<file path="src/rtl/mem_traffic_pkg.sv">
// rtl/mem_traffic_pkg.sv - shared encodings for the memory traffic checker
package mem_traffic_pkg;

    // Width of one pattern lane; DATA_W is a whole number of lanes
    localparam int LANE_W = 32;

    // Run modes
    localparam logic [1:0] MODE_WR_RD   = 2'b00;
    localparam logic [1:0] MODE_WR_ONLY = 2'b01;
    localparam logic [1:0] MODE_RD_ONLY = 2'b10;
    localparam logic [1:0] MODE_CONT    = 2'b11;

    typedef enum logic [2:0] {
        ST_IDLE,
        ST_WR,
        ST_RD,
        ST_GAP,
        ST_DONE
    } state_t;

endpackage

</file>
<file path="src/rtl/mem_pattern_gen.sv">
// rtl/mem_pattern_gen.sv - combinational per-entry data pattern generator
module mem_pattern_gen
    import mem_traffic_pkg::*;
#(
    parameter int DATA_W = 256
) (
    input  logic [LANE_W-1:0] seed_i,
    input  logic [15:0]       idx_i,
    output logic [DATA_W-1:0] pattern_o
);

    localparam int NUM_LANES = DATA_W / LANE_W;

    // Each lane mixes the entry index (upper half) and lane number (lower half) into the seed
    for (genvar k = 0; k < NUM_LANES; k++) begin : g_lane
        assign pattern_o[k*LANE_W +: LANE_W] = seed_i ^ {idx_i, 16'(k)};
    end

endmodule

</file>
<file path="config.mk">
export PLATFORM = asap7
export DESIGN_NAME = mem_pattern_gen
export DESIGN_NICKNAME = d
export VERILOG_FILES = /design/src/rtl/mem_traffic_pkg.sv /design/src/rtl/mem_pattern_gen.sv
export SDC_FILE = /design/constraint.sdc
export NUM_CORES = 1
export LEC_CHECK = 0
export ABC_CLOCK_PERIOD_IN_PS = 80
export BUFFER_PORTS_ARGS = -buffer_cell BUFx3_ASAP7_75t_R
export CAP_MARGIN = 40
export CORE_MARGIN = 0.75
export CORE_UTILIZATION = 26
export CORNER = BC
export DETAILED_ROUTE_END_ITERATION = 7
export PLACE_DENSITY = 0.8
export SLEW_MARGIN = 20
export SYNTH_ARGS = -nofsm -noshare
export SYNTH_HDL_FRONTEND = slang
export SYNTH_SLANG_ARGS = --single-unit
</file>
<file path="constraint.sdc">
# times in ps, capacitances in fF
create_clock -name vclk -period 80
set_clock_uncertainty 5 [all_clocks]
set_input_delay 8 -clock vclk [all_inputs]
set_output_delay 8 -clock vclk [all_outputs]
set_load 2 [all_outputs]
</file>
==> impl_table.tex, run 1 <==
\begin{tabular}{lr}
\hline
Metric & Value \\
\hline
\multicolumn{2}{l}{\textbf{Yosys}} \\
Top post-synthesis cells by area & BUFx2 85\%, XOR2x1 14\%, INVx1 0.65\% \\
Cell count after synthesis & 256 \\
Synth Warn \# & 1 \\
Main combinational cell family by area after synthesis & buffers and inverters \\
Avg Inst Size Synth & 0.0789 sq um \\
Sequential-to-total area share from yosys stat & 0\% \\
Synth unique cells & 3 \\
Post-synthesis xor/xnor area fraction & 13.9\% \\
Synth cell count leaders & 237 x BUFx2, 16 x XOR2x1, 3 x INVx1 \\
Post-synthesis share of cell area spent on and, or, nand and nor gates & 0\% \\
Most instantiated library cell after synthesis & BUFx2 \\
Post-synthesis adder-cell area fraction & 0\% \\
Syn Std Cell Area & 20.2 sq um \\
Area fraction in compound gates after synthesis & 0\% \\
Post-Synthesis Net Count & 304 \\
Most area-hungry cell type in the Yosys netlist & BUFx2 \\
Yosys top cell area share & 85.5\% \\
\multicolumn{2}{l}{\textbf{Power}} \\
Part of the power in the clock network & 0\% \\
Leakage power figure & 0.0178 uW \\
Post-route total power & 787 uW \\
Internal power & 456 uW \\
Switching Power & 330 uW \\
Net switching fraction of the power & 42.0\% \\
Proportion of power drawn by flip-flops and latches & 0\% \\
Max VDD drop & 5.51 mV \\
PD cells & 33000 nW/um\^{}2 \\
Part of the total power dissipated in combinational logic & 100.0\% \\
\multicolumn{2}{l}{\textbf{Flow run}} \\
Number of max-cap violations & 0 \\
\multicolumn{2}{l}{\textbf{Placed design}} \\
Number of input and output port buffers inserted & 187 \\
HPWL after detailed placement & 399 um \\
Final weighted congestion in routability-driven placement & 0.534 \\
Instance area after placement & 21.2 sq um \\
\multicolumn{2}{l}{\textbf{Worst setup path}} \\
Worst path bufs/invs & 2 \\
Worst stage delay on the critical path & 29 ps \\
CP max-delay cell & XOR2x1 \\
Setup crit end kind & output port \\
Startpoint type of the worst setup path & input port \\
Arrival time of the worst setup path & 69 ps \\
Critical Path Sink & pattern\_o[92] \\
Crit-path cells & BUFx12f -> XOR2x1 -> BUFx3 \\
Beginning of the critical path & seed\_i[28] \\
Dominant delay contributor by cell family on the critical path & buffers and inverters \\
Logic depth of the worst setup path including buffers & 3 \\
Biggest fanout along the worst timing path & 8 \\
Critical setup path kind & input port to output port \\
Worst endpoint required time & 67 ps \\
\multicolumn{2}{l}{\textbf{Outcome}} \\
Violated checks & negative setup slack \\
Status & complete, but fails checks \\
\multicolumn{2}{l}{\textbf{Timing}} \\
Fin. Hold Viols & 0 \\
Count of pins over their slew limit & 0 \\
Minimum setup slack in the final design & -1.63 ps \\
Final Cycle Share & 102\% \\
Unrepaired setup endpoints after global routing & yes \\
Minimum clock period after layout & 81.6 ps \\
Maximum clock frequency & 12300 MHz \\
Slew of the pin with the lowest slew margin & 45.6 ps \\
Setup violation total in the final timing report & 10 \\
Rel. slew slack & 85.7\% \\
\multicolumn{2}{l}{\textbf{Drt}} \\
Final routed wirelength across all metal layers & 454 um \\
Post-DR vias/cell & 5.01 \\
M2 Routed Length & 108 um \\
DRC violation count after routing & 0 \\
M3 layer wire length in the routed design & 153 um \\
Remaining number of nets flagged by the antenna check after routing & 0 \\
Number of detailed-routing iterations run before antenna repair & 1 \\
Wire length per cell & 1.68 um \\
Routed length on M4 & 89 um \\
Total via count in the routed design & 1352 \\
Drt initial violations & 0 \\
\multicolumn{2}{l}{\textbf{GRT}} \\
Pin count of the biggest net entering global routing & 9 \\
Total routing resource utilization after global routing & 4.42\% \\
Number of global-route vias before repair & 1344 \\
Global-route wire length before repair & 650 um \\
GRT Residual Overflow & 0 \\
\multicolumn{2}{l}{\textbf{Floorplan}} \\
Number of primary I/O pins & 304 \\
Die height & 10.3 um \\
Die X & 10.3 um \\
Effective utilization at floorplan & 26.6\% \\
Core Region & 76.0 sq um \\
Number of cell rows & 32 \\
Die Area & 106 sq um \\
\multicolumn{2}{l}{\textbf{Final layout}} \\
Final instance area & 23.8 sq um \\
Count of nets after finishing & 256 \\
Sequential cell area & 0 sq um \\
Number of clock-tree buffers in the layout & 0 \\
Number of flip-flops and latches & 0 \\
Fraction of final layout cells sized beyond drive strength 1 & 90.8\% \\
N\_diodes & 0 \\
Post-route core utilization & 31.3\% \\
Area growth from synthesis to layout & 18.0\% \\
\multicolumn{2}{l}{\textbf{Hold path}} \\
HP Class & input port to output port \\
\multicolumn{2}{l}{\textbf{Clock tree}} \\
Setup bufs post-CTS & 0 \\
\hline
\end{tabular}
-- through the flow --
stage / worst slack (ps) / std cells / TNS (ps) / hold slack (ps)
after floorplan: 11.7 / 256 / 0 / 20.1
after global placement: -1.32 / 270 / -11.6 / 11.2
after detailed placement: -3.03 / 270 / -87.7 / 11.2
after CTS: -0.429 / 270 / -1.43 / 11.2
after global routing: -2.63 / 270 / -118 / 11.2
final: -1.63 / 270 / -10.5 / 11.2
-- how the worst min path moves through the flow --
stage / from / end / slack, ps / depth (start not counted)
2_1_floorplan: seed_i[2] / pattern_o[130] / 20 / 1
3_3_place_gp: seed_i[8] / pattern_o[104] / 11 / 0
3_5_place_dp: seed_i[8] / pattern_o[104] / 11 / 0
4_1_cts: seed_i[8] / pattern_o[104] / 11 / 0
5_1_grt: seed_i[4] / pattern_o[132] / 11 / 0
6_report: seed_i[8] / pattern_o[104] / 11 / 0
-- logic make-up (layout without fill, tap and decap cells) --
| family | count (synthesis) | after routing |
|---|---|---|
| buf+inv | 240 | 190 |
| xor+xnor | 16 | 16 |
-- layout by cell type (no fill, tap or decap), drive strengths merged --
| cell | netlist | layout |
|---|---|---|
| BUF | 237 | 187 |
| INV | 3 | 3 |
| XOR2 | 16 | 16 |
-- cell type report --
cell class         instances  area (sq um)
well taps                 64          1.87
multi-input cells         16          2.80
repair buffers           187          19.0
fillers                  319          52.2
inverters                  3         0.131
-- power groups by stage --
stage                     Sequential, uW  Clock [uW]  Combinational, uW
after global placement                 0           0                738
after floorplan                        0           0                654
final                                  0           0                787
after global routing                   0           0                813
after CTS                              0           0                767
after detailed placement               0           0                745
-- metal layers --
| layer | vias to the layer above | GRT usage (%) |
|---|---|---|
| M5 | 57 | 4.73 |
| M6 | 6 | 1.46 |
| M7 | - | 0 |
| M3 | 199 | 6.10 |
| M2 | 502 | 6.77 |
| M4 | 185 | 4.16 |
| M1 | 403 | - |
-- timing repair --
action | 4_1_cts | 5_1_grt
hold buffers | 0 | 0
resized for setup | 43 | 28
endpoints found under the setup margin | 107 | 128
pin swaps | 14 | 11
(Power assumes the default switching activity.)
==> run 2: changes to the inputs <==
==> constraint.sdc (replaced) <==
# times in ps, capacitances in fF
create_clock -name vclk -period 80
set_clock_uncertainty 5 [all_clocks]
set_input_delay 12 -clock vclk [all_inputs]
set_output_delay 12 -clock vclk [all_outputs]
set_load 2 [all_outputs]
==> impl_table.tex, run 2 (synthesis gave the netlist of run 1 again) <==
\begin{tabular}{lr}
\hline
Metric & Value \\
\hline
\multicolumn{2}{l}{\textbf{Outcome}} \\
Status & complete, but fails checks \\
Violated checks & negative setup slack \\
\multicolumn{2}{l}{\textbf{Drt}} \\
Number of detailed-routing iterations run before antenna repair & 2 (+1) \\
Routed length on M4 & 94 um (+5.6\%) \\
Drt initial violations & 6 (+6) \\
Remaining number of nets flagged by the antenna check after routing & 0 (unchanged) \\
M2 Routed Length & 95 um (-12\%) \\
Final routed wirelength across all metal layers & 439 um (-3.3\%) \\
M3 layer wire length in the routed design & 150 um (-2.0\%) \\
DRC violation count after routing & 0 (unchanged) \\
Post-DR vias/cell & 4.79 (-4.4\%) \\
Wire length per cell & 1.63 um (-3.3\%) \\
Total via count in the routed design & 1292 (-4.4\%) \\
\multicolumn{2}{l}{\textbf{Floorplan}} \\
Die X & 10.3 um (unchanged) \\
Die height & 10.3 um (unchanged) \\
Number of primary I/O pins & 304 (unchanged) \\
Number of cell rows & 32 (unchanged) \\
Effective utilization at floorplan & 26.6\% (unchanged) \\
Die Area & 106 sq um (unchanged) \\
Core Region & 76.0 sq um (unchanged) \\
\multicolumn{2}{l}{\textbf{Worst setup path}} \\
Biggest fanout along the worst timing path & 8 (unchanged) \\
Arrival time of the worst setup path & 72 ps (+4 ps) \\
Worst endpoint required time & 63 ps (-4 ps) \\
Setup crit end kind & output port \\
Critical setup path kind & input port to output port \\
Beginning of the critical path & seed\_i[28] \\
Startpoint type of the worst setup path & input port \\
\multicolumn{2}{l}{\textbf{Timing}} \\
Maximum clock frequency & 11200 MHz (-8.6\%) \\
Minimum clock period after layout & 89.3 ps (+7.66 ps) \\
Unrepaired setup endpoints after global routing & yes \\
Final Cycle Share & 112\% (+9.6 points) \\
Setup violation total in the final timing report & 128 (+118) \\
Hold WS & 19.2 ps (+8.00 ps) \\
Count of pins over their slew limit & 0 (unchanged) \\
Rel. slew slack & 86.1\% (+0.32 points) \\
Slew of the pin with the lowest slew margin & 44.6 ps (-1.04 ps) \\
Minimum setup slack in the final design & -9.29 ps (-7.66 ps) \\
Fin. Hold Viols & 0 (unchanged) \\
\multicolumn{2}{l}{\textbf{Final layout}} \\
Commonest cells after routing, fill and taps aside & 155 x BUFx3, 25 x BUFx6f, 16 x XOR2x1 \\
Count of nets after finishing & 256 (unchanged) \\
Number of flip-flops and latches & 0 (unchanged) \\
Sequential cell area & 0 sq um (unchanged) \\
Count of filler cells inserted in the layout & 331 (+3.8\%) \\
Post-route core utilization & 31.3\% (unchanged) \\
Area growth from synthesis to layout & 18.0\% (unchanged) \\
Number of clock-tree buffers in the layout & 0 (unchanged) \\
N\_diodes & 0 (unchanged) \\
Fraction of final layout cells sized beyond drive strength 1 & 90.8\% (unchanged) \\
Commonest non-fill, non-tap cell in the layout & BUFx3 \\
\multicolumn{2}{l}{\textbf{GRT}} \\
GRT Residual Overflow & 0 (unchanged) \\
Pin count of the biggest net entering global routing & 9 (unchanged) \\
Global-route wire length before repair & 653 um (+0.46\%) \\
Number of global-route vias before repair & 1347 (+0.22\%) \\
Total routing resource utilization after global routing & 4.49\% (+0.073 points) \\
\multicolumn{2}{l}{\textbf{Placed design}} \\
Final weighted congestion in routability-driven placement & 0.534 (about the same) \\
Number of input and output port buffers inserted & 187 (unchanged) \\
HPWL after detailed placement & 402 um (+0.80\%) \\
\multicolumn{2}{l}{\textbf{Power}} \\
Leakage power figure & 0.0178 uW (unchanged) \\
PD cells & 32900 nW/um\^{}2 (-0.21\%) \\
Max VDD drop & 4.87 mV (-11\%) \\
\multicolumn{2}{l}{\textbf{Hold path}} \\
Origin of the worst min-delay path & seed\_i[8] \\
HP Class & input port to output port \\
Hold Path End & pattern\_o[104] \\
Number of instances on the worst hold path & 0 (unchanged) \\
\multicolumn{2}{l}{\textbf{Flow run}} \\
Number of max-cap violations & 0 (unchanged) \\
\hline
\end{tabular}
[run 2: cell counts in the layout (fill, tap and decap cells not counted)]
Identical to the previous run, type by type.
[run 2: per-layer routing]
metal / GRT usage (%) / vias up / share of wire (%)
M7: 0 / - / 0
M6: 1.46 / 2 / 3.0
M5: 4.38 / 48 / 19
M4: 4.46 / 175 / 21
M3: 6.76 / 197 / 34
M2: 6.41 / 473 / 22
M1: - / 397 / -
[run 2: worst max-delay path, cell delays in order]
cell and delay, ps:
BUFx12f 9, XOR2x1 28, BUFx3 21
[run 2: area by class of cell]
| cell class | count | area [sq um] | area share [%] |
|---|---|---|---|
| repair buffers | 187 | 19.0 | 79.9 |
| well taps | 64 | 1.87 | 7.83 |
| inverters | 3 | 0.131 | 0.550 |
| multi-input cells | 16 | 2.80 | 11.7 |
[run 2: worst max-delay path by stage]
stage,end,slack [ps],depth (start not counted)
6_report,pattern_o[92],-9,3
5_1_grt,pattern_o[220],-11,3
4_1_cts,pattern_o[220],-9,3
3_5_place_dp,pattern_o[220],-11,3
3_3_place_gp,pattern_o[92],-9,3
2_1_floorplan,pattern_o[112],4,2
[run 2: power breakdown]
group	switching [uW]	internal [uW]
registers	0	0
clock network	0	0
logic	329	456
total	329	456
[run 2: repair_timing]
action	CTS	global route
hold endpoints to repair	0	0
gates cloned	0	0
hold buffers	0	0
setup endpoints to repair	128	128
gates resized for setup	69	2
pin swaps	16	7
setup buffers	0	0
[run 2: metrics by stage]
stage	setup TNS (ps)	instances	power, uW	worst slack (ps)	area, sq um
finish	-841	270	785	-9.29	23.8
global route	-1153	270	812	-10.7	23.8
CTS	-855	270	789	-8.67	23.6
detailed placement	-1101	270	745	-11.3	21.2
global placement	-974	270	738	-9.32	21.2
floorplan	0	256	654	3.66	20.2
==> run 3: changes to the inputs <==
Settings changed: SETUP_SLACK_MARGIN from default to 50.0.
==> impl_table.tex, run 3 (synthesis gave the netlist of run 1 again) <==
\begin{tabular}{lr}
\hline
Metric & Value \\
\hline
\multicolumn{2}{l}{\textbf{Outcome}} \\
Status & complete, but fails checks \\
Violated checks & negative setup slack \\
\multicolumn{2}{l}{\textbf{Power}} \\
PD cells & 31300 nW/um\^{}2 (-4.8\%) \\
Max VDD drop & 4.98 mV (+2.2\%) \\
Leakage power figure & 0.0204 uW (+15\%) \\
\multicolumn{2}{l}{\textbf{Placed design}} \\
Worst slack, placed & -10.9 ps (+0.397 ps) \\
Final weighted congestion in routability-driven placement & 0.551 (+3.1\%) \\
HPWL after detailed placement & 395 um (-1.8\%) \\
Number of input and output port buffers inserted & 187 (unchanged) \\
Number of placed instances, taps included & 270 (unchanged) \\
\multicolumn{2}{l}{\textbf{Flow run}} \\
Number of max-cap violations & 0 (unchanged) \\
\multicolumn{2}{l}{\textbf{Floorplan}} \\
Core Region & 76.0 sq um (unchanged) \\
Number of cell rows & 32 (unchanged) \\
Die Area & 106 sq um (unchanged) \\
Die X & 10.3 um (unchanged) \\
Die height & 10.3 um (unchanged) \\
Effective utilization at floorplan & 26.6\% (unchanged) \\
Number of primary I/O pins & 304 (unchanged) \\
\multicolumn{2}{l}{\textbf{GRT}} \\
Global-route wire length before repair & 652 um (-0.15\%) \\
GRT Residual Overflow & 0 (unchanged) \\
Total routing resource utilization after global routing & 4.51\% (+0.019 points) \\
Pin count of the biggest net entering global routing & 9 (unchanged) \\
Number of global-route vias before repair & 1375 (+2.1\%) \\
\multicolumn{2}{l}{\textbf{Clock tree}} \\
CTS Hold Buffers Added & 0 (unchanged) \\
\multicolumn{2}{l}{\textbf{Final layout}} \\
Number of clock-tree buffers in the layout & 0 (unchanged) \\
Count of nets after finishing & 256 (unchanged) \\
Post-route core utilization & 35.1\% (+3.8 points) \\
Sequential cell area & 0 sq um (unchanged) \\
Commonest non-fill, non-tap cell in the layout & BUFx3 \\
Number of flip-flops and latches & 0 (unchanged) \\
Commonest cells after routing, fill and taps aside & 128 x BUFx3, 51 x BUFx6f, 16 x XOR2x1 \\
Final instance count without filler cells & 270 (unchanged) \\
Count of filler cells inserted in the layout & 337 (+1.8\%) \\
Fraction of final layout cells sized beyond drive strength 1 & 92.2\% (+1.5 points) \\
Area growth from synthesis to layout & 32.2\% \\
N\_diodes & 0 (unchanged) \\
\multicolumn{2}{l}{\textbf{Drt}} \\
Wire length per cell & 1.67 um (+2.5\%) \\
Total via count in the routed design & 1296 (+0.31\%) \\
Remaining number of nets flagged by the antenna check after routing & 0 (unchanged) \\
Drt initial violations & 7 (+1) \\
Post-DR vias/cell & 4.80 (+0.31\%) \\
Number of detailed-routing iterations run before antenna repair & 2 (unchanged) \\
Final routed wirelength across all metal layers & 450 um (+2.5\%) \\
DRC violation count after routing & 0 (unchanged) \\
\multicolumn{2}{l}{\textbf{Worst setup path}} \\
Startpoint type of the worst setup path & input port \\
Crit-path cells & BUFx6f -> XOR2x1 -> BUFx3 \\
Dominant delay contributor by cell family on the critical path & buffers and inverters \\
Worst stage delay on the critical path & 29 ps (about the same) \\
Critical setup path kind & input port to output port \\
Biggest fanout along the worst timing path & 8 (unchanged) \\
Arrival time of the worst setup path & 72 ps (about the same) \\
Worst endpoint required time & 63 ps (about the same) \\
CP max-delay cell & XOR2x1 \\
Worst path bufs/invs & 2 (unchanged) \\
Setup crit end kind & output port \\
\multicolumn{2}{l}{\textbf{Timing}} \\
Rel. slew slack & 85.5\% (-0.60 points) \\
Minimum clock period after layout & 89.5 ps (+0.168 ps) \\
Setup violation total in the final timing report & 128 (unchanged) \\
Maximum clock frequency & 11200 MHz (-0.19\%) \\
Final Cycle Share & 112\% (+0.21 points) \\
Count of pins over their slew limit & 0 (unchanged) \\
Hold WS & 19.2 ps (-0.00340 ps) \\
Minimum setup slack in the final design & -9.45 ps (-0.168 ps) \\
Fin. Hold Viols & 0 (unchanged) \\
Slew of the pin with the lowest slew margin & 46.5 ps (+1.91 ps) \\
Unrepaired setup endpoints after global routing & yes \\
\multicolumn{2}{l}{\textbf{Hold path}} \\
HP Class & input port to output port \\
\hline
\end{tabular}
[run 3: cell count changes in the layout (fill, tap and decap cells not counted)]
cell / before / now
BUFx6f: 25 / 51
CKINVDCx16: 0 / 3
BUFx3: 155 / 128
BUFx12f: 7 / 8
INVx1: 3 / 0
[run 3: repair_timing]
action | in CTS | in global routing
gates resized for setup | 125 | 1
endpoints found under the hold margin | 0 | 0
setup buffers | 0 | 0
cloned | 0 | 0
endpoints found under the setup margin | 172 | 172
pin swaps | 16 | 8
[run 3: routing by layer]
layer,vias up,GRT usage (%),wire length [um]
M1,399,-,-
M7,-,0,0
M3,209,6.35,147
M2,458,6.10,91
M4,175,4.91,103
M5,55,5.00,94
M6,0,1.34,12
[run 3: final timing paths]
path | endpoint | startpoint | depth (start not counted)
worst max-delay path | pattern_o[127] | idx_i[15] | 3
worst min-delay path | pattern_o[100] | seed_i[4] | 0
[run 3: stage by stage]
step / total power [uW] / area, sq um / setup TNS [ps]
floorplan: 835 / 30.5 / 0
global placement: 756 / 22.3 / -1017
detailed placement: 762 / 22.3 / -1130
CTS: 843 / 26.6 / -885
global route: 865 / 26.7 / -1177
finish: 837 / 26.7 / -866
[run 3: area by class of cell]
cell class	instances	area [sq um]	share of cell area [%]
repair buffers	187	20.7	77.6
multi-input cells	16	2.80	10.5
well taps	64	1.87	6.99
inverters	3	1.31	4.91
[run 3: power by group]
group	switching (uW)	internal (uW)	total, uW
registers	0	0	0
logic	347	491	837
clock network	0	0	0
total	347	491	837
